$ cat src/rtl/addsub_pkg.sv
// Shared types for the digit-serial add/subtract unit.
// Defines the opcode and FSM state encodings.
// No timing or flow-control behaviour lives here.
package addsub_pkg;

  localparam int OPW = 2;

  typedef enum logic [OPW-1:0] {
    OP_ADD = 2'b00,
    OP_SUB = 2'b01,
    OP_CMP = 2'b10,
    OP_RSB = 2'b11
  } op_t;

  typedef enum logic [1:0] {
    IDLE = 2'd0,
    RUN  = 2'd1,
    DONE = 2'd2
  } state_t;

endpackage

$ cat src/rtl/addsub_digit.sv
// D-bit ripple adder slice built from full adders; one digit per clock in the serial unit.
// Latency: purely combinational.
// Backpressure: none; the caller sequences the digits.
module full_adder (
  input  logic a,
  input  logic b,
  input  logic ci,
  output logic s,
  output logic co
);
  assign s  = a ^ b ^ ci;
  assign co = (a & b) | (ci & (a ^ b));
endmodule

module addsub_digit #(
  parameter int D = 2
) (
  input  logic [D-1:0] x,
  input  logic [D-1:0] y,
  input  logic         cin,
  output logic [D-1:0] sum,
  output logic         cout,
  output logic         c_msb_in
);
  logic [D:0] c;

  assign c[0] = cin;

  for (genvar i = 0; i < D; i++) begin : g_fa
    full_adder u_fa (
      .a  (x[i]),
      .b  (y[i]),
      .ci (c[i]),
      .s  (sum[i]),
      .co (c[i+1])
    );
  end

  // Carry into the slice MSB; only meaningful on the final digit, where it feeds V.
  assign cout     = c[D];
  assign c_msb_in = c[D-1];
endmodule

$ cat src/rtl/addsub_serial.sv
// Digit-serial ADD/SUB/CMP/RSB, D bits per clock, registered NZCV; ADDSUB_SAT_EN adds signed saturation of R.
// Latency: M/D + 1 cycles from start to a one-cycle done pulse.
// Backpressure: start is only accepted in IDLE or DONE; it is ignored while busy.
module addsub_serial
  import addsub_pkg::*;
#(
  parameter int M = 8,
  parameter int D = 2
) (
  input  logic           clk,
  input  logic           rst,
  input  logic           start,
  input  logic [OPW-1:0] op,
  input  logic [M-1:0]   A,
  input  logic [M-1:0]   B,
  output logic           busy,
  output logic           done,
  output logic [M-1:0]   R,
  output logic           C,
  output logic           N,
  output logic           V,
  output logic           Z
);
  localparam int ND = M / D;
  localparam int CW = $clog2(ND + 1);
  localparam logic [CW-1:0] LAST = CW'(ND - 1);

  state_t         state, state_nxt;
  op_t            op_q;
  op_t            op_in;
  logic [M-1:0]   x_sr, y_sr, res_sr;
  logic [M-1:0]   raw_nxt, r_commit;
  logic           cy;
  logic [CW-1:0]  cnt;
  logic           accept;
  logic           last_dig;
  logic [D-1:0]   dg_sum;
  logic           dg_cout, dg_cmsb;

  assign op_in    = op_t'(op);
  assign last_dig = (cnt == LAST);
  assign busy     = (state == RUN);
  assign done     = (state == DONE);

  always_ff @(posedge clk or posedge rst) begin
    if (rst) state <= IDLE;
    else     state <= state_nxt;
  end

  always_comb begin
    state_nxt = state;
    accept    = 1'b0;
    case (state)
      IDLE: begin
        if (start) begin
          accept    = 1'b1;
          state_nxt = RUN;
        end
      end
      RUN: begin
        if (last_dig) state_nxt = DONE;
      end
      DONE: begin
        if (start) begin
          accept    = 1'b1;
          state_nxt = RUN;
        end else begin
          state_nxt = IDLE;
        end
      end
      default: state_nxt = IDLE;
    endcase
  end

  addsub_digit #(.D(D)) u_digit (
    .x        (x_sr[D-1:0]),
    .y        (y_sr[D-1:0]),
    .cin      (cy),
    .sum      (dg_sum),
    .cout     (dg_cout),
    .c_msb_in (dg_cmsb)
  );

  // New digit enters at the top; after M/D shifts the full result is aligned.
  assign raw_nxt = (res_sr >> D) | (M'(dg_sum) << (M - D));

`ifdef ADDSUB_SAT_EN
  always_comb begin
    r_commit = raw_nxt;
    if (dg_cmsb ^ dg_cout) begin
      r_commit = raw_nxt[M-1] ? {1'b0, {(M-1){1'b1}}} : {1'b1, {(M-1){1'b0}}};
    end
  end
`else
  assign r_commit = raw_nxt;
`endif

  always_ff @(posedge clk or posedge rst) begin
    if (rst) begin
      op_q   <= OP_ADD;
      x_sr   <= '0;
      y_sr   <= '0;
      res_sr <= '0;
      cy     <= 1'b0;
      cnt    <= '0;
      R      <= '0;
      C      <= 1'b0;
      N      <= 1'b0;
      V      <= 1'b0;
      Z      <= 1'b0;
    end else if (accept) begin
      // Subtraction is X + ~Y + 1; RSB swaps the operands first.
      op_q   <= op_in;
      x_sr   <= (op_in == OP_RSB) ? B : A;
      y_sr   <= (op_in == OP_ADD) ? B : ((op_in == OP_RSB) ? ~A : ~B);
      cy     <= (op_in != OP_ADD);
      res_sr <= '0;
      cnt    <= '0;
    end else if (state == RUN) begin
      x_sr   <= x_sr >> D;
      y_sr   <= y_sr >> D;
      cy     <= dg_cout;
      res_sr <= raw_nxt;
      cnt    <= cnt + CW'(1);
      if (last_dig) begin
        C <= dg_cout;
        N <= raw_nxt[M-1];
        V <= dg_cmsb ^ dg_cout;
        Z <= (raw_nxt == '0);
        if (op_q != OP_CMP) R <= r_commit;
      end
    end
  end

endmodule

$ cat config.mk
export PLATFORM = ihp-sg13g2
export DESIGN_NAME = addsub_serial
export DESIGN_NICKNAME = d
export VERILOG_FILES = /design/src/rtl/addsub_pkg.sv /design/src/rtl/addsub_digit.sv /design/src/rtl/addsub_serial.sv
export SDC_FILE = /design/constraint.sdc
export NUM_CORES = 1
export LEC_CHECK = 0
export ABC_CLOCK_PERIOD_IN_PS = 2600
export BUFFER_PORTS_ARGS = -buffer_cell sg13g2_buf_2
export CAP_MARGIN = 25
export CORE_MARGIN = 20
export CORE_UTILIZATION = 61
export DETAILED_ROUTE_END_ITERATION = 6
export PLACE_DENSITY = 0.87
export SKIP_LAST_GASP = 1
export SLEW_MARGIN = 40
export SYNTH_ARGS = -nofsm -noshare
export SYNTH_HDL_FRONTEND = slang
export SYNTH_SLANG_ARGS = --single-unit
$ cat constraint.sdc
create_clock -name clk -period 2.6 [get_ports clk]
set_clock_uncertainty 0.15 [all_clocks]
set_input_delay 0.65 -clock clk [delete_from_list [all_inputs] [get_ports clk]]
set_output_delay 0.65 -clock clk [all_outputs]
set_load 0.005 [all_outputs]
$ cat ihp-sg13g2_excerpts/config.mk
# Some lines of ihp-sg13g2/config.mk
# A value set with ?= is a default, which the design's own settings replace.
export DONT_USE_CELLS += \
sg13g2_lgcp_1 \
sg13g2_sighold \
sg13g2_slgcp_1 \
sg13g2_dfrbp_2
export MIN_ROUTING_LAYER    ?= Metal2
export MAX_ROUTING_LAYER    ?= Metal5
$ cat ihp-sg13g2_excerpts/tech.lef
# Some lines of ihp-sg13g2/lef/sg13g2_tech.lef
LAYER Metal1
  TYPE ROUTING ;
  DIRECTION HORIZONTAL ;
  PITCH 0.42 ;
  WIDTH 0.16 ;
END Metal1
LAYER Metal2
  TYPE ROUTING ;
  DIRECTION VERTICAL ;
  PITCH 0.48 ;
  WIDTH 0.20 ;
END Metal2
LAYER Metal3
  TYPE ROUTING ;
  DIRECTION HORIZONTAL ;
  PITCH 0.42 ;
  WIDTH 0.20 ;
END Metal3
LAYER Metal4
  TYPE ROUTING ;
  DIRECTION VERTICAL ;
  PITCH 0.48 ;
  WIDTH 0.20 ;
END Metal4
LAYER Metal5
  TYPE ROUTING ;
  DIRECTION HORIZONTAL ;
  PITCH 0.42 ;
  WIDTH 0.20 ;
END Metal5
# Some lines of ihp-sg13g2/lef/sg13g2_stdcell.lef
SITE CoreSite
  CLASS CORE ;
  SIZE 0.48 BY 3.78 ;
END CoreSite
$ cat ihp-sg13g2_excerpts/setRC.tcl
# Some lines of ihp-sg13g2/setRC.tcl
# kohm/um and pF/um, for estimates until the routed wires are extracted.
set_layer_rc -layer Metal2 -resistance 2.53519E-03 -capacitance 1.69121E-04
set_layer_rc -layer Metal3 -resistance 1.54329E-03 -capacitance 1.82832E-04
set_layer_rc -layer Metal4 -resistance 6.31424E-04 -capacitance 1.66454E-04
set_layer_rc -layer Metal5 -resistance 6.84051E-04 -capacitance 8.57431E-05
set_wire_rc -signal -resistance 2.07259E-03 -capacitance 1.73072E-04
set_wire_rc -clock -resistance 2.48603E-03 -capacitance 1.44812E-04
$ cat ihp-sg13g2_excerpts/cells.lib
/* Excerpt of the cell library that the flow read, with its values unchanged. Cells: for some kinds
   of gate, the type with the most total area after synthesis of run 1. Some cells of the worst
   setup path after synthesis of run 1 are included. Delay tables are given for some arcs of that
   path, cut to the rows and columns near its slews and loads. Where several tables fit an arc's
   edges, the slowest sets its delay; tables that set no delay on this path are left out. Other
   cells, attributes and tables are omitted. */
/* ihp-sg13g2/lib/sg13g2_stdcell_typ_1p20V_25C.lib */
library (sg13g2_stdcell_typ_1p20V_25C) {
  delay_model : table_lookup;
  capacitive_load_unit (1,pf);
  leakage_power_unit : "1pW";
  time_unit : "1ns";
  voltage_unit : "1V";
  input_threshold_pct_fall : 50;
  input_threshold_pct_rise : 50;
  nom_temperature : 25;
  nom_voltage : 1.2;
  output_threshold_pct_fall : 50;
  output_threshold_pct_rise : 50;
  slew_lower_threshold_pct_fall : 20;
  slew_lower_threshold_pct_rise : 20;
  slew_upper_threshold_pct_fall : 80;
  slew_upper_threshold_pct_rise : 80;
  operating_conditions (sg13g2_stdcell_typ_1p20V_25C) {
    process : 1;
    temperature : 25;
    voltage : 1.2;
  }
  lu_table_template (TIMING_DELAY_7x7ds1) {
    variable_1 : input_net_transition;
    variable_2 : total_output_net_capacitance;
  }
  cell (sg13g2_a21oi_1) {
    area : 9.072;
    pin (Y) {
      direction : "output";
      function : "!((A1*A2)+B1)";
      timing () {
        related_pin : "B1";
        timing_sense : negative_unate;
        timing_type : combinational;
        when : "(A1 * !A2)";
        cell_fall (TIMING_DELAY_7x7ds1) {
          index_1 ("0.0186, 0.0966");
          index_2 ("0.001, 0.0234");
          values ( \
            "0.0222611, 0.0743531", \
            "0.0440485, 0.120523" \
          );
        }
      }
    }
    pin (A1) {
      direction : "input";
      capacitance : 0.00301392;
    }
    pin (A2) {
      direction : "input";
      capacitance : 0.00304949;
    }
    pin (B1) {
      direction : "input";
      capacitance : 0.00287829;
    }
  }
  cell (sg13g2_buf_2) {
    area : 9.072;
    pin (X) {
      direction : "output";
      function : "A";
      timing () {
        related_pin : "A";
        timing_sense : positive_unate;
        timing_type : combinational;
        cell_fall (TIMING_DELAY_7x7ds1) {
          index_1 ("0.0186, 0.0966");
          index_2 ("0.001, 0.0468");
          values ( \
            "0.0610477, 0.122568", \
            "0.0973287, 0.160149" \
          );
        }
      }
    }
    pin (A) {
      direction : "input";
      capacitance : 0.00261926;
    }
  }
  cell (sg13g2_dfrbpq_1) {
    area : 48.9888;
    cell_leakage_power : 510.516;
    pin (Q) {
      direction : "output";
      function : "IQ";
    }
    pin (CLK) {
      direction : "input";
      capacitance : 0.00276968;
    }
    pin (D) {
      direction : "input";
      capacitance : 0.00141962;
    }
    pin (RESET_B) {
      direction : "input";
      capacitance : 0.00508666;
    }
    ff (IQ,IQN) {
      clear : "RESET_B'";
      clocked_on : "CLK";
      next_state : "D";
    }
  }
  cell (sg13g2_mux2_1) {
    area : 18.144;
    cell_leakage_power : 246.339;
    pin (X) {
      direction : "output";
      function : "(!S*A0)+(S*A1)";
    }
    pin (A0) {
      direction : "input";
      capacitance : 0.00278055;
    }
    pin (A1) {
      direction : "input";
      capacitance : 0.00288461;
    }
    pin (S) {
      direction : "input";
      capacitance : 0.00505031;
    }
  }
  cell (sg13g2_nand2_1) {
    area : 7.2576;
    cell_leakage_power : 81.2456;
    pin (Y) {
      direction : "output";
      function : "!(A*B)";
      timing () {
        related_pin : "B";
        timing_sense : negative_unate;
        timing_type : combinational;
        cell_rise (TIMING_DELAY_7x7ds1) {
          index_1 ("0.0186, 0.0966");
          index_2 ("0.001, 0.0234");
          values ( \
            "0.0264791, 0.090237", \
            "0.0522366, 0.133473" \
          );
        }
      }
    }
    pin (A) {
      direction : "input";
      capacitance : 0.00288593;
    }
    pin (B) {
      direction : "input";
      capacitance : 0.00297812;
    }
  }
  cell (sg13g2_nor2_1) {
    area : 7.2576;
    pin (Y) {
      direction : "output";
      function : "!(A+B)";
      timing () {
        related_pin : "B";
        timing_sense : negative_unate;
        timing_type : combinational;
        cell_rise (TIMING_DELAY_7x7ds1) {
          index_1 ("0.0186, 0.0966");
          index_2 ("0.001, 0.0234, 0.039");
          values ( \
            "0.0354437, 0.167884, 0.257977", \
            "0.0583183, 0.203188, 0.293381" \
          );
        }
      }
    }
    pin (A) {
      direction : "input";
      capacitance : 0.00304068;
    }
    pin (B) {
      direction : "input";
      capacitance : 0.00291906;
    }
  }
  cell (sg13g2_o21ai_1) {
    area : 9.072;
    cell_leakage_power : 126.64;
    pin (Y) {
      direction : "output";
      function : "!((A1+A2)*B1)";
    }
    pin (A1) {
      direction : "input";
      capacitance : 0.00337155;
    }
    pin (A2) {
      direction : "input";
      capacitance : 0.0033406;
    }
    pin (B1) {
      direction : "input";
      capacitance : 0.00320963;
    }
  }
  cell (sg13g2_xor2_1) {
    area : 14.5152;
    cell_leakage_power : 184.817;
    pin (X) {
      direction : "output";
      function : "(A^B)";
    }
    pin (A) {
      direction : "input";
      capacitance : 0.00574527;
    }
    pin (B) {
      direction : "input";
      capacitance : 0.00513561;
    }
  }
}
---- Word level (Yosys, flattened, before mapping) ----
Index checks and enable logic that the tools add are counted.
operators by class
  add/sub/neg operators ................... 1
  equal/unequal tests ..................... 7
  reduce and logical (&&, ||, !) cells .... 9
  muxes and demuxes ....................... 19
  bitwise operators ....................... 15
operator list
  cell                 count
  $mux 8               9
  $not 8->8            2
  $logic_not 8->1      1
  $or 6x8->8           1
  $mux 3               2
  $pmux 2 s3           1
  $mux 1               5
  $xor 1x1->1          5
  $and 1x1->1          4
  $eq 2x2->1 const B   2
  $logic_not 2->1      2
  $mux 2               2
  $ne 2x2->1 const B   2
  $reduce_and 4->1     1
  $reduce_bool 2->1    2
  $add 3x1->3 const B  1
  $eq 3x2->1 const B   1
  $reduce_and 3->1     1
  $eq 2x1->1 const B   1
  $ne 2x1->1 const B   1
  $or 1x1->1           2
  $reduce_and 2->1     1
  $reduce_or 2->1      1
  $not 1->1            1
storage, ports and cells
  output and inout bits ................... 14
  bits in registers ....................... 44
  input bits .............................. 21
  word-level logic and storage cells ...... 63

---- Logic depth before layout (Yosys ltp) ----
Gate-level depths: netlist of run 1.
  word-level depth ........................ 7
  gate-level depth with buffers ........... 8
  depth with buffers taken out ............ 5

---- Hierarchy ----
From an unflattened synthesis of run 1, not the netlist that was laid out.
unflattened totals
  cells, all modules ...................... 200
  area, all modules ....................... 4024.3 µm²
by module, submodules not included
  module         area an instance (µm²)  seq. area each (µm²)  times used  cells an instance
  addsub_serial  3919.1                  2057.5                1           190
  full_adder     52.6                    0.0                   2           5

---- Least setup slack after synthesis of run 1 ----
Ideal clock, no wire load.
  path type ............................... input port to flip-flop
  start ................................... in op[0]
  end ..................................... reg x_sr[4]
  setup time .............................. 0.129 ns
  stages .................................. 6
  required time ........................... 2.321 ns
  arrival ................................. 1.245 ns
  setup slack ............................. 1.076 ns
  buffers on the path ..................... 2
  path through ............................ buf_2 > nand2_1 > buf_2 > mux2_1 > nor2_1 > a21oi_1
on the way
  cells in the longest elaborated chain, start to end .. 3
RTL lines
  item                    RTL line              source
  start: declaration      addsub_serial.sv:13   input logic [OPW-1:0] op,
  $eq 2x2->1              addsub_serial.sv:114  x_sr <= (op_in == OP_RSB) ? B : A;
  $mux 8                  addsub_serial.sv:114
  $mux 8                  addsub_serial.sv:111  end else if (accept) begin
  end signal: assignment  addsub_serial.sv:114
  end signal: assignment  addsub_serial.sv:120  x_sr <= x_sr >> D;
  end: declaration        addsub_serial.sv:31   logic [M-1:0] x_sr, y_sr, res_sr;
Every way passes these cells.
A chain may end at the register's enable or synchronous reset.

---- Worst setup path after layout of run 1 ----
  start ................................... in op[0]
  end ..................................... reg y_sr[0]
on the way
  cells in the longest elaborated chain, start to end .. 4
  elaborated cells between the ends (all ways) .. 5
  those cells by class .................... eq/ne: 1; mux: 3; reduce/logical: 1
RTL lines
  item                    RTL line              source
  $eq 2x2->1              addsub_serial.sv:115  y_sr <= (op_in == OP_ADD) ? B : ((op_in == OP_RSB) ? ~A : ~B);
  $mux 8                  addsub_serial.sv:115
  $mux 8 *                addsub_serial.sv:115
  $mux 8 *                addsub_serial.sv:111
  end signal: assignment  addsub_serial.sv:115
  end signal: assignment  addsub_serial.sv:121  y_sr <= y_sr >> D;
  end: declaration        addsub_serial.sv:31
Mark *: on every way between the ends. The rest lies on a longest branch, timed or not.

---- The excerpt's cells in the synthesized netlist of run 1 ----
cells by type
  library cell                   count  total area (µm²)
  dfrbpq_1                       42     2057.5
  mux2_1                         33     598.8
  o21ai_1                        27     244.9
  nand2_1                        26     188.7
  xor2_1                         10     145.2
  a21oi_1                        10     90.7
  nor2_1                         12     87.1
  buf_2                          5      45.4
  types not in the excerpt (17)  52     507.8
  total                          217    3966.0

---- Slew, load and delay along the worst setup path after synthesis of run 1 ----
Ideal clock, no wire load.
start of the path
  path type ............................... input port to flip-flop
  arrival at the input port ............... 0.6500 ns
arc by arc
  library cell  arc    edges       input transition (ns)  load (pF)  cell delay (ns)  output arrival (ns)
  buf_2         A->X   fall->fall  0.0000                 0.0455     0.1118           0.7618
  nand2_1       B->Y   fall->rise  0.0798                 0.0129     0.0877           0.8495
  buf_2         A->X   rise->rise  0.0746                 0.0369     0.1385           0.9880
  mux2_1        S->X   rise->fall  0.0856                 0.0028     0.1727           1.1607
  nor2_1        B->Y   fall->rise  0.0344                 0.0030     0.0518           1.2125
  a21oi_1       B1->Y  rise->fall  0.0511                 0.0014     0.0325           1.2451
end of the path
  arrival ................................. 1.2451 ns
  required time ........................... 2.3207 ns
  setup slack ............................. 1.0756 ns

==> results of run 1 <==
-- metrics by stage --
stage          hold WS, ps  cell area, µm²  worst slack, ps  power, mW
2_1_floorplan        112.5            3966            860.0      1.942
3_3_place_gp         121.9            4271            835.2      2.104
3_5_place_dp         129.4            4271            794.7      2.132
4_1_cts              141.3            4434             1038      2.411
5_1_grt              162.1            4434            976.2      2.535
6_report             138.0            4434             1016      2.392
-- metal layers --
| metal | vias to the layer above | wire length (µm) | part of all wire | track usage |
|---|---|---|---|---|
| Metal5 | - | 0 | 0 | 0 |
| Metal4 | 0 | 121 | 0.019 | 0 |
| Metal3 | 18 | 2877 | 0.46 | 0.1010 |
| Metal2 | 720 | 3288 | 0.52 | 0.1632 |
| Metal1 | 874 | - | - | - |
-- power by group through the flow --
stage / combinational [mW] / clock, mW / sequential (mW)
floorplan: 0.560 / 0 / 1.38
global placement: 0.697 / 0 / 1.41
detailed placement: 0.717 / 0 / 1.42
CTS: 0.724 / 0.281 / 1.41
global route: 0.804 / 0.305 / 1.43
finish: 0.716 / 0.272 / 1.40
-- cell families (layout without fill, tap and decap cells) --
kind of cell,Yosys count,count (layout),share of synthesized area
xor gates and xnor gates,13,13,0.04758
AOI/OAI and AO/OA,47,47,0.1138
and+or+nand+nor,57,57,0.1162
muxes,33,33,0.1510
buffers and inverters,25,80,0.05261
DFF,42,42,0.5188
-- worst max path at each step --
stage / endpoint / slack [ps] / cells after the start
6_report: y_sr[0] / 1020 / 7
5_1_grt: y_sr[0] / 980 / 7
4_1_cts: y_sr[0] / 1040 / 7
3_5_place_dp: y_sr[0] / 790 / 7
3_3_place_gp: y_sr[0] / 840 / 7
2_1_floorplan: C / 860 / 1
-- cell usage in the layout (no fill, tap or decap), drive strengths merged, types with 2 or more instances in the layout --
cell type	synthesis	layout
a21o	2	2
a21oi	11	11
a22oi	7	7
and2	3	3
buf	14	63
dfrbpq	42	42
inv	11	17
mux2	33	33
nand2	26	26
nand2b	6	6
nand3	2	2
nor2	12	12
nor2b	2	2
o21ai	27	27
or2	3	3
xnor2	3	3
xor2	10	10
-- layout make-up --
class | instances | area (µm²)
sequential | 42 | 2058
multi-input combinational | 150 | 1700
fill | 276 | 1626
timing repair buffer | 54 | 453.6
clock buffer | 9 | 130.6
inverter | 11 | 59.88
clock inverter | 6 | 32.66
-- flip-flops by register name (all words and copies together) (netlist names) --
register	cells
op_q	2
C	1
N	1
res_sr	6
cnt	3
V	1
Z	1
y_sr	8
R	8
x_sr	8
state	2
cy	1
-- critical path, stage by stage --
cell     delay, ps
buf_2          120
buf_1          190
buf_1          190
mux2_1         190
nand2_1         40
o21ai_1         60
o21ai_1         90
==> out/results.tsv, run 1 <==
stage	metric	value	unit
run_status	status	complete, no violations	
setup_path	r2r_end	y_sr[5]	
floorplanning	core.rowCount	20	
setup_path	crit_arrival	1530	ps
cells_and_area	stdcell_count	272	
synthesis	yosysTopAreaCell	dfrbpq_1	
floorplanning	io_pins	35	
sta	hold_viol	0	
clock_tree	cts_buffers	9	
floorplanning	core	6060	µm²
setup_path	required	2540	ps
clock_tree	clk_pin_slew	40	ps
power_and_ir_drop	switchingPower	605.4	µW
power_and_ir_drop	sw_frac_of_total	0.2531	
setup_path	worstSetupStartpoint	op[0]	
clock_tree	cts_tree	built	
floorplanning	fp.dieW	120.6	µm
place	place_congestion	0.5609	
setup_path	r2r_cells	8	
cells_and_area	syn_to_final_growth	11.80	%
cells_and_area	layout.nets	289	
sta	finalCritPeriodShare	0.6093	
sta	worstMarginPinSlew	253.1	ps
setup_path	timing.rr.start	state[1]	
sta	slew_headroom	0.8990	
power_and_ir_drop	vdd_ir_drop_max	3.783	mV
power_and_ir_drop	p_comb_frac	0.299	
synthesis	syn_inst	217	
route	dr.first_iter.drc_count	66	
sta	fanout_violations	0	
setup_path	endpoint_kind	register	
setup_path	cp-start-kind	input pin	
synthesis	synth_seq_cells	42	
place	dp.cells	257	
run	drv_cap	0	
clock_tree	hold_buffers	0	
route	wirelength	6287	µm
global_routing	grt_overflow	0	
sta	finalSetupViolCount	0	
route	drtAntennaViolNets	0	
synthesis	netlist_top_cells_count	42 x dfrbpq_1, 33 x mux2_1, 27 x o21ai_1, 26 x nand2_1, 12 x nor2_1	
min_path	hold_start	y_sr[6]	
sta	timing.fmax	0.6313	GHz
route	vias	1612	
route	remaining_drc_errors	0	
clock_tree	htree_levels	3	
min_path	hold_depth	2	
synthesis	yosysTopAreaCellShare	0.5188	
floorplanning	dieArea	14550	µm²
cells_and_area	fin_util	0.7317	
power_and_ir_drop	power.share.clock	0.114	
setup_path	path_class	in -> reg	
synthesis	synth_warnings	1	
synthesis	synth.distinct_cells	25	
global_routing	grt_pass1_vias	1697	
synthesis	avgSynthCellArea	18.28	µm²
sta	drv_slew	0	
route	first_pass_iters	4	
synthesis	syn-cell-area	3966	µm²
sta	min_period	1584	ps
synthesis	synthFlopType	dfrbpq_1	
power_and_ir_drop	p_per_area	539.3	nW/µm²
min_path	hold_path.class	reg -> reg	
power_and_ir_drop	p_leak	127.6	nW
power_and_ir_drop	power_frac_seq	0.587	
global_routing	grt_max_degree	9	
global_routing	grt.total_usage	0.06415	
clock_tree	cts_setup_buffers	0	
global_routing	antenna_found_initial	0	
cells_and_area	antenna-diode-count	0	
synthesis	synthesis.nets	238	
setup_path	ff2ff_setup_slack	1130	ps
clock_tree	cts.sinks	42	
clock_tree	clk_latency	220	ps
sta	setup_tns	0	ps
floorplanning	die_h	120.6	µm
clock_tree	clockBufferDepth	2	
min_path	worstHoldEndpoint	y_sr[6]	
sta	rsz0062_at_grt	false	
synthesis	synthTopCellsByArea	dfrbpq_1 52%, mux2_1 15%, o21ai_1 6.2%, nand2_1 4.8%, xor2_1 3.7%	
cells_and_area	layout-drive-gt1-share	0.1654	
place	hpwlAfterDp	4933	µm
place	port-buffer-count	34	
route	vias_per_cell	5.926	
power_and_ir_drop	p_int	1.786	mW
floorplanning	taps	0	
route	wl_per_cell	23.11	µm
global_routing	grt_pass1_wl	10350	µm
setup_path	path_max_fanout	8	
clock_tree	post_cts_resized	0	
synthesis	synth_seq_area_share	0.5188	
synthesis	yosysMostFrequentCell	dfrbpq_1	
clock_tree	root_buffer	buf_4	
floorplanning	initial_core_util	0.6545	
Power figures use the tool's default switching activity.
==> inputs of run 2 (changes only) <==
--- a/config.mk
+++ b/config.mk
@@ -5,13 +5,14 @@
 export SDC_FILE = /design/constraint.sdc
 export NUM_CORES = 1
 export LEC_CHECK = 0
-export ABC_CLOCK_PERIOD_IN_PS = 2600
+export ABC_AREA = 1
+export ABC_CLOCK_PERIOD_IN_PS = 1620
 export BUFFER_PORTS_ARGS = -buffer_cell sg13g2_buf_2
 export CAP_MARGIN = 25
 export CORE_MARGIN = 20
-export CORE_UTILIZATION = 61
+export CORE_UTILIZATION = 56
 export DETAILED_ROUTE_END_ITERATION = 6
-export PLACE_DENSITY = 0.87
+export PLACE_DENSITY = 0.81
 export SKIP_LAST_GASP = 1
 export SLEW_MARGIN = 40
 export SYNTH_ARGS = -nofsm -noshare
==> constraint.sdc (replaced) <==
create_clock -name clk -period 1.62 [get_ports clk]
set_clock_uncertainty 0.15 [all_clocks]
set_input_delay 0.405 -clock clk [delete_from_list [all_inputs] [get_ports clk]]
set_output_delay 0.405 -clock clk [all_outputs]
set_load 0.005 [all_outputs]
==> run 2 against run 1 <==
Against the previous run: clock-buffer cell count is the same; utilization shrank 5.7 points; combinational power grew 59%; synthesized cell count grew 17%; cell area shrank 1.5%; clock power grew 66%; first-iteration DRC count grew 120%; worst hold slack gained 6.6 ps.
==> out/results.tsv, run 2 <==
stage	metric	value	unit
run_status	status	complete, no violations	
clock_tree	hold_buffers	0	
route	wl_per_cell	21.18	µm
global_routing	grt_pass1_vias	1853	
sta	worstMarginPinSlew	234.5	ps
route	wl_metal4	204	µm
global_routing	grt_overflow	0	
global_routing	antenna_found_initial	0	
synthesis	synth.distinct_cells	21	
cells_and_area	fillCellCount	325	
sta	rsz0062_at_grt	false	
synthesis	syn_inst	254	
route	first_pass_iters	4	
setup_path	path_cells	inv_4 > nor2_2 > buf_2	
route	vias_per_cell	5.865	
setup_path	required	1060	ps
place	hpwlAfterDp	5232	µm
synthesis	synthSimpleGateAreaFrac	0.1659	
floorplanning	initial_core_util	0.5843	
cells_and_area	mostFrequentLayoutCells	48 x inv_1, 42 x dfrbpq_1, 39 x nand2_1, 36 x o21ai_1, 35 x buf_2	
synthesis	synth_warnings	1	
synthesis	yosysTopAreaCellShare	0.5437	
route	drtAntennaViolNets	0	
global_routing	grt.total_usage	0.06757	
synthesis	netlist_top_cells_count	42 x dfrbpq_1, 42 x inv_1, 39 x nand2_1, 36 x o21ai_1, 28 x a21oi_1	
floorplanning	io_pins	35	
clock_tree	cts.sinks	42	
synthesis	synth_xor_area_frac	0	
route	dr_wl_metal3	2935	µm
floorplanning	dieArea	14940	µm²
sta	finalSetupViolCount	0	
clock_tree	htree_levels	3	
global_routing	grt_pass1_wl	11020	µm
setup_path	crit_path_max_incr_delay	220	ps
cells_and_area	layout.nets	336	
place	port-buffer-count	34	
power_and_ir_drop	p_total	3.837	mW
synthesis	synth_comb_area_leader	compound AO/OA/AOI/OAI gates	
sta	min_period	1329	ps
clock_tree	cts_buffers	9	
cells_and_area	layout-drive-gt1-share	0.1693	
setup_path	slowest_stage	dfrbpq_1	
route	remaining_drc_errors	0	
clock_tree	root_buffer	buf_4	
synthesis	syn-cell-area	3785	µm²
route	dr.first_iter.drc_count	143	
cells_and_area	top_regs	R (8), x_sr (8), y_sr (8)	
synthesis	synth_seq_cells	42	
setup_path	cp_top_family	flip-flops	
min_path	hold_path.class	reg -> reg	
synthesis	synth-compound-area-share	0.1974	
setup_path	critPathBufInv	2	
clock_tree	clockBufferDepth	2	
sta	fanout_violations	0	
cells_and_area	final_common_cell	inv_1	
power_and_ir_drop	p_per_area	878.2	nW/µm²
floorplanning	core	6477	µm²
setup_path	ff2ff_setup_slack	340	ps
synthesis	synth.area.mux_share	0.004795	
cells_and_area	fin_util	0.6745	
synthesis	avgSynthCellArea	14.90	µm²
synthesis	yosysTopAreaCell	dfrbpq_1	
clock_tree	cts_tree	built	
cells_and_area	syn_to_final_growth	15.44	%
run	drv_cap	0	
synthesis	synthFlopType	dfrbpq_1	
clock_tree	clk_latency	230	ps
power_and_ir_drop	p_leak	155.6	nW
setup_path	endpoint_kind	primary output	
cells_and_area	final_cell_area	4369	µm²
floorplanning	die_h	122.2	µm
clock_tree	post_cts_resized	0	
setup_path	cp-start-kind	register	
floorplanning	core.rowCount	21	
place	place_congestion	0.5182	
sta	slew_headroom	0.9065	
place	place_area	4206	µm²
synthesis	synthesis.nets	275	
route	wirelength	6758	µm
cells_and_area	antenna-diode-count	0	
sta	setup_tns	0	ps
setup_path	path_class	reg -> out	
sta	timing.fmax	0.7523	GHz
floorplanning	taps	0	
clock_tree	cts_setup_buffers	0	
synthesis	synthTopCellsByArea	dfrbpq_1 54%, o21ai_1 8.6%, nand2_1 7.5%, a21oi_1 6.7%, inv_1 6.0%	
sta	drv_slew	0	
sta	finalCritPeriodShare	0.8206	
setup_path	crit_arrival	770	ps
floorplanning	fp.dieW	122.2	µm
sta	hold_viol	0	
power_and_ir_drop	vdd_ir_drop_max	6.377	mV
clock_tree	clk_pin_slew	40	ps
synthesis	synth_seq_area_share	0.5437	
route	wl_metal2	3619	µm
cells_and_area	stdcell_count	319	
route	vias	1871	
global_routing	grt_max_degree	9	
setup_path	path_max_fanout	8	
place	dp.cells	304	
==> run 2: cell types whose count changed in the layout (fill, tap and decap cells not counted), sizes merged, moves of 9 or more <==
| cell | previous run | this run |
|---|---|---|
| nand3 | 2 | 13 |
| inv | 17 | 50 |
| nand2 | 26 | 43 |
| o21ai | 27 | 36 |
| a21oi | 11 | 29 |
| mux2 | 33 | 1 |
| xor2 | 10 | 0 |
==> run 2: area by class of cell <==
| cell class | count | area (µm²) | share of cell area |
|---|---|---|---|
| Inverter | 44 | 246.8 | 0.05648 |
| Sequential cell | 42 | 2058 | 0.4709 |
| Clock buffer | 9 | 130.6 | 0.02990 |
| Multi-Input combinational cell | 159 | 1393 | 0.3189 |
| Clock inverter | 6 | 32.66 | 0.007475 |
| Timing Repair Buffer | 59 | 508.0 | 0.1163 |
==> run 2: path summary, 6_finish.rpt <==
kind,startpoint,endpoint,cells past startpoint
setup / recovery,state[0],busy,3
hold / removal,cnt[1],cnt[1],2
min in group asynchronous,rst,y_sr[2],2
hold reg to reg,cnt[1],cnt[1],2
max in group asynchronous,rst,Z,3
setup reg to reg,state[0],y_sr[1],7
==> run 2: worst reg2reg max path, stage by stage (launching register included) <==
cell,delay [ps]
dfrbpq_1,220
inv_4,40
nand2_2,60
buf_1,150
buf_1,170
buf_1,150
o21ai_1,90
a22oi_1,110
==> run 2: kinds of logic after synthesis <==
| logic type | count (synthesis) |
|---|---|
| AO/OA/AOI/OAI | 79 |
| AND/OR/NAND/NOR | 79 |
| multiplexers | 1 |
| flip-flops | 42 |
| buffers and inverters | 53 |
==> run 2: layer usage <==
layer   up-vias  part of all wire  GRT usage
Metal1      993                 -          -
Metal2      839              0.54     0.1726
Metal3       39              0.43     0.1057
Metal4        0             0.030          0
Metal5        -                 0          0
==> run 2: stage by stage <==
stage | setup slack (ps) | hold slack [ps]
3_3_place_gp | 233.6 | 127.9
2_1_floorplan | 125.0 | 114.5
5_1_grt | 227.6 | 161.7
3_5_place_dp | 161.3 | 136.1
4_1_cts | 278.7 | 147.6
6_report | 290.7 | 144.6
==> run 2: power by group <==
part	switching [mW]	internal, mW	total [mW]
registers	0.166	2.08	2.25
clock network	0.235	0.215	0.451
logic	0.695	0.445	1.14
==> inputs of run 3 (changes only) <==
--- a/config.mk
+++ b/config.mk
@@ -6,7 +6,7 @@
 export NUM_CORES = 1
 export LEC_CHECK = 0
 export ABC_AREA = 1
-export ABC_CLOCK_PERIOD_IN_PS = 1620
+export ABC_CLOCK_PERIOD_IN_PS = 1300
 export BUFFER_PORTS_ARGS = -buffer_cell sg13g2_buf_2
 export CAP_MARGIN = 25
 export CORE_MARGIN = 20
==> constraint.sdc (replaced) <==
create_clock -name clk -period 1.3 [get_ports clk]
set_clock_uncertainty 0.15 [all_clocks]
set_input_delay 0.325 -clock clk [delete_from_list [all_inputs] [get_ports clk]]
set_output_delay 0.325 -clock clk [all_outputs]
set_load 0.005 [all_outputs]
==> run 3 against run 2 <==
Against the previous run: die area stayed put; flip-flop and latch count is the same; wire length is 0.22% higher; critical path type is now reg -> reg; critical endpoint is now R[4]; largest cell class unchanged.
==> out/results.tsv, run 3 (synthesized netlist as in run 2, its figures left out) <==
stage	metric	value	unit
global_routing	antenna_found_initial	0	
place	port-buffer-count	34	
sta	hold_viol	0	
floorplanning	core.rowCount	21	
setup_path	required	1240	ps
floorplanning	dieArea	14940	µm²
sta	worst_slack	132.0	ps
run	drv_cap	0	
place	hpwlAfterDp	5355	µm
sta	finalSetupViolCount	0	
clock_tree	cts.sinks	42	
power_and_ir_drop	p_leak	152.3	nW
clock_tree	clockBufferDepth	2	
cells_and_area	layout.nets	340	
setup_path	endpoint_kind	register	
route	first_pass_iters	4	
place	dp_slack	-40.58	ps
setup_path	worstSetupStartpoint	cnt[0]	
cells_and_area	syn_to_final_growth	16.83	%
floorplanning	die_h	122.2	µm
sta	finalCritPeriodShare	0.8985	
sta	timing.fmax	0.8562	GHz
cells_and_area	final_common_cell	inv_1	
cells_and_area	layout-drive-gt1-share	0.1827	
route	dr.first_iter.drc_count	97	
clock_tree	clk_latency	220	ps
route	wirelength	6773	µm
power_and_ir_drop	vdd_ir_drop_max	11.44	mV
cells_and_area	seq_area	2058	µm²
global_routing	grt_pass1_vias	1809	
power_and_ir_drop	p_per_area	1094	nW/µm²
cells_and_area	stdcell_count	323	
route	drtAntennaViolNets	0	
route	vias	1851	
clock_tree	cts_setup_buffers	0	
cells_and_area	antenna-diode-count	0	
clock_tree	root_buffer	buf_4	
route	wl_per_cell	20.97	µm
route	dr_wl_metal3	2864	µm
clock_tree	htree_levels	3	
cells_and_area	multi_input_area	1393	µm²
route	vias_per_cell	5.731	
cells_and_area	top_regs	R (8), x_sr (8), y_sr (8)	
sta	holdWs	141.1	ps
setup_path	r2r_end	R[4]	
sta	rsz0062_at_grt	false	
setup_path	path_class	reg -> reg	
floorplanning	taps	0	
clock_tree	cts_tree	built	
clock_tree	hold_buffers	0	
min_path	hold_path.class	reg -> reg	
sta	slew_headroom	0.8558	
power_and_ir_drop	p_total	4.836	mW
route	wl_metal4	208	µm
sta	min_period	1168	ps
cells_and_area	fin_util	0.6826	
global_routing	grt_overflow	0	
floorplanning	core	6477	µm²
global_routing	grt_max_degree	9	
setup_path	path_max_fanout	6	
global_routing	grt_pass1_wl	10870	µm
global_routing	grt.total_usage	0.06637	
sta	setup_tns	0	ps
floorplanning	initial_core_util	0.5843	
setup_path	ff2ff_setup_slack	130	ps
cells_and_area	mostFrequentLayoutCells	47 x inv_1, 42 x dfrbpq_1, 39 x nand2_1, 38 x buf_2, 36 x o21ai_1	
min_path	hold_depth	2	
place	place_area	4257	µm²
sta	worstMarginPinSlew	361.5	ps
clock_tree	clk_pin_slew	40	ps
cells_and_area	final_cell_area	4422	µm²
route	remaining_drc_errors	0	
sta	drv_slew	0	
clock_tree	cts_buffers	9	
cells_and_area	fillCellCount	323	
setup_path	r2r_cells	7	
run_status	status	complete, no violations	
floorplanning	io_pins	35	
setup_path	cp-start-kind	register	
floorplanning	fp.dieW	122.2	µm
setup_path	timing.rr.start	cnt[0]	
place	dp.cells	308	
setup_path	crit_arrival	1110	ps
place	place_congestion	0.5185	
min_path	worstHoldEndpoint	cnt[1]	
sta	fanout_violations	0	
min_path	hold_start	cnt[1]	
route	wl_metal2	3700	µm
==> run 3: changes by cell type in the layout (fill, tap and decap cells not counted) <==
cell	delta
inv_2	+1
buf_8	+1
buf_2	+3
inv_1	-1
==> run 3: layer usage <==
metal / GRT usage / part of all wire / vias to the layer above
Metal4: 0 / 0.031 / 0
Metal2: 0.1752 / 0.55 / 808
Metal5: 0 / 0 / -
Metal3: 0.09950 / 0.42 / 41
Metal1: - / - / 1002
==> run 3: how the worst max path moves through the flow <==
stage | slack [ps] | endpoint | cells past startpoint
3_5_place_dp | -40 | y_sr[4] | 7
2_1_floorplan | 210 | x_sr[0] | 6
5_1_grt | 30 | R[4] | 7
6_report | 130 | R[4] | 7
4_1_cts | 90 | R[7] | 7
3_3_place_gp | 9 | y_sr[1] | 7
==> run 3: power by group <==
group          switching (mW)  internal [mW]
Sequential              0.209           2.59
Combinational           0.871          0.603
Clock                   0.292          0.268
==> run 3: cell type report <==
class / instances / area share
Sequential cell: 42 / 0.4653
Multi-Input combinational cell: 159 / 0.3151
Timing Repair Buffer: 63 / 0.1264
Inverter: 44 / 0.05622
Clock buffer: 9 / 0.02954
Clock inverter: 6 / 0.007386
==> run 3: timing repair <==
action                     CTS  global route
resized for setup            0             1
setup endpoints to repair    0             3
hold endpoints to repair     0             0
==> run 3: worst max-delay path, stage by stage (launching register included) <==
cell,delay [ps]
dfrbpq_1,210
nand2_1,80
nor2_1,100
nand2_2,110
a21oi_2,110
buf_1,150
nor2_1,50
a21oi_1,70
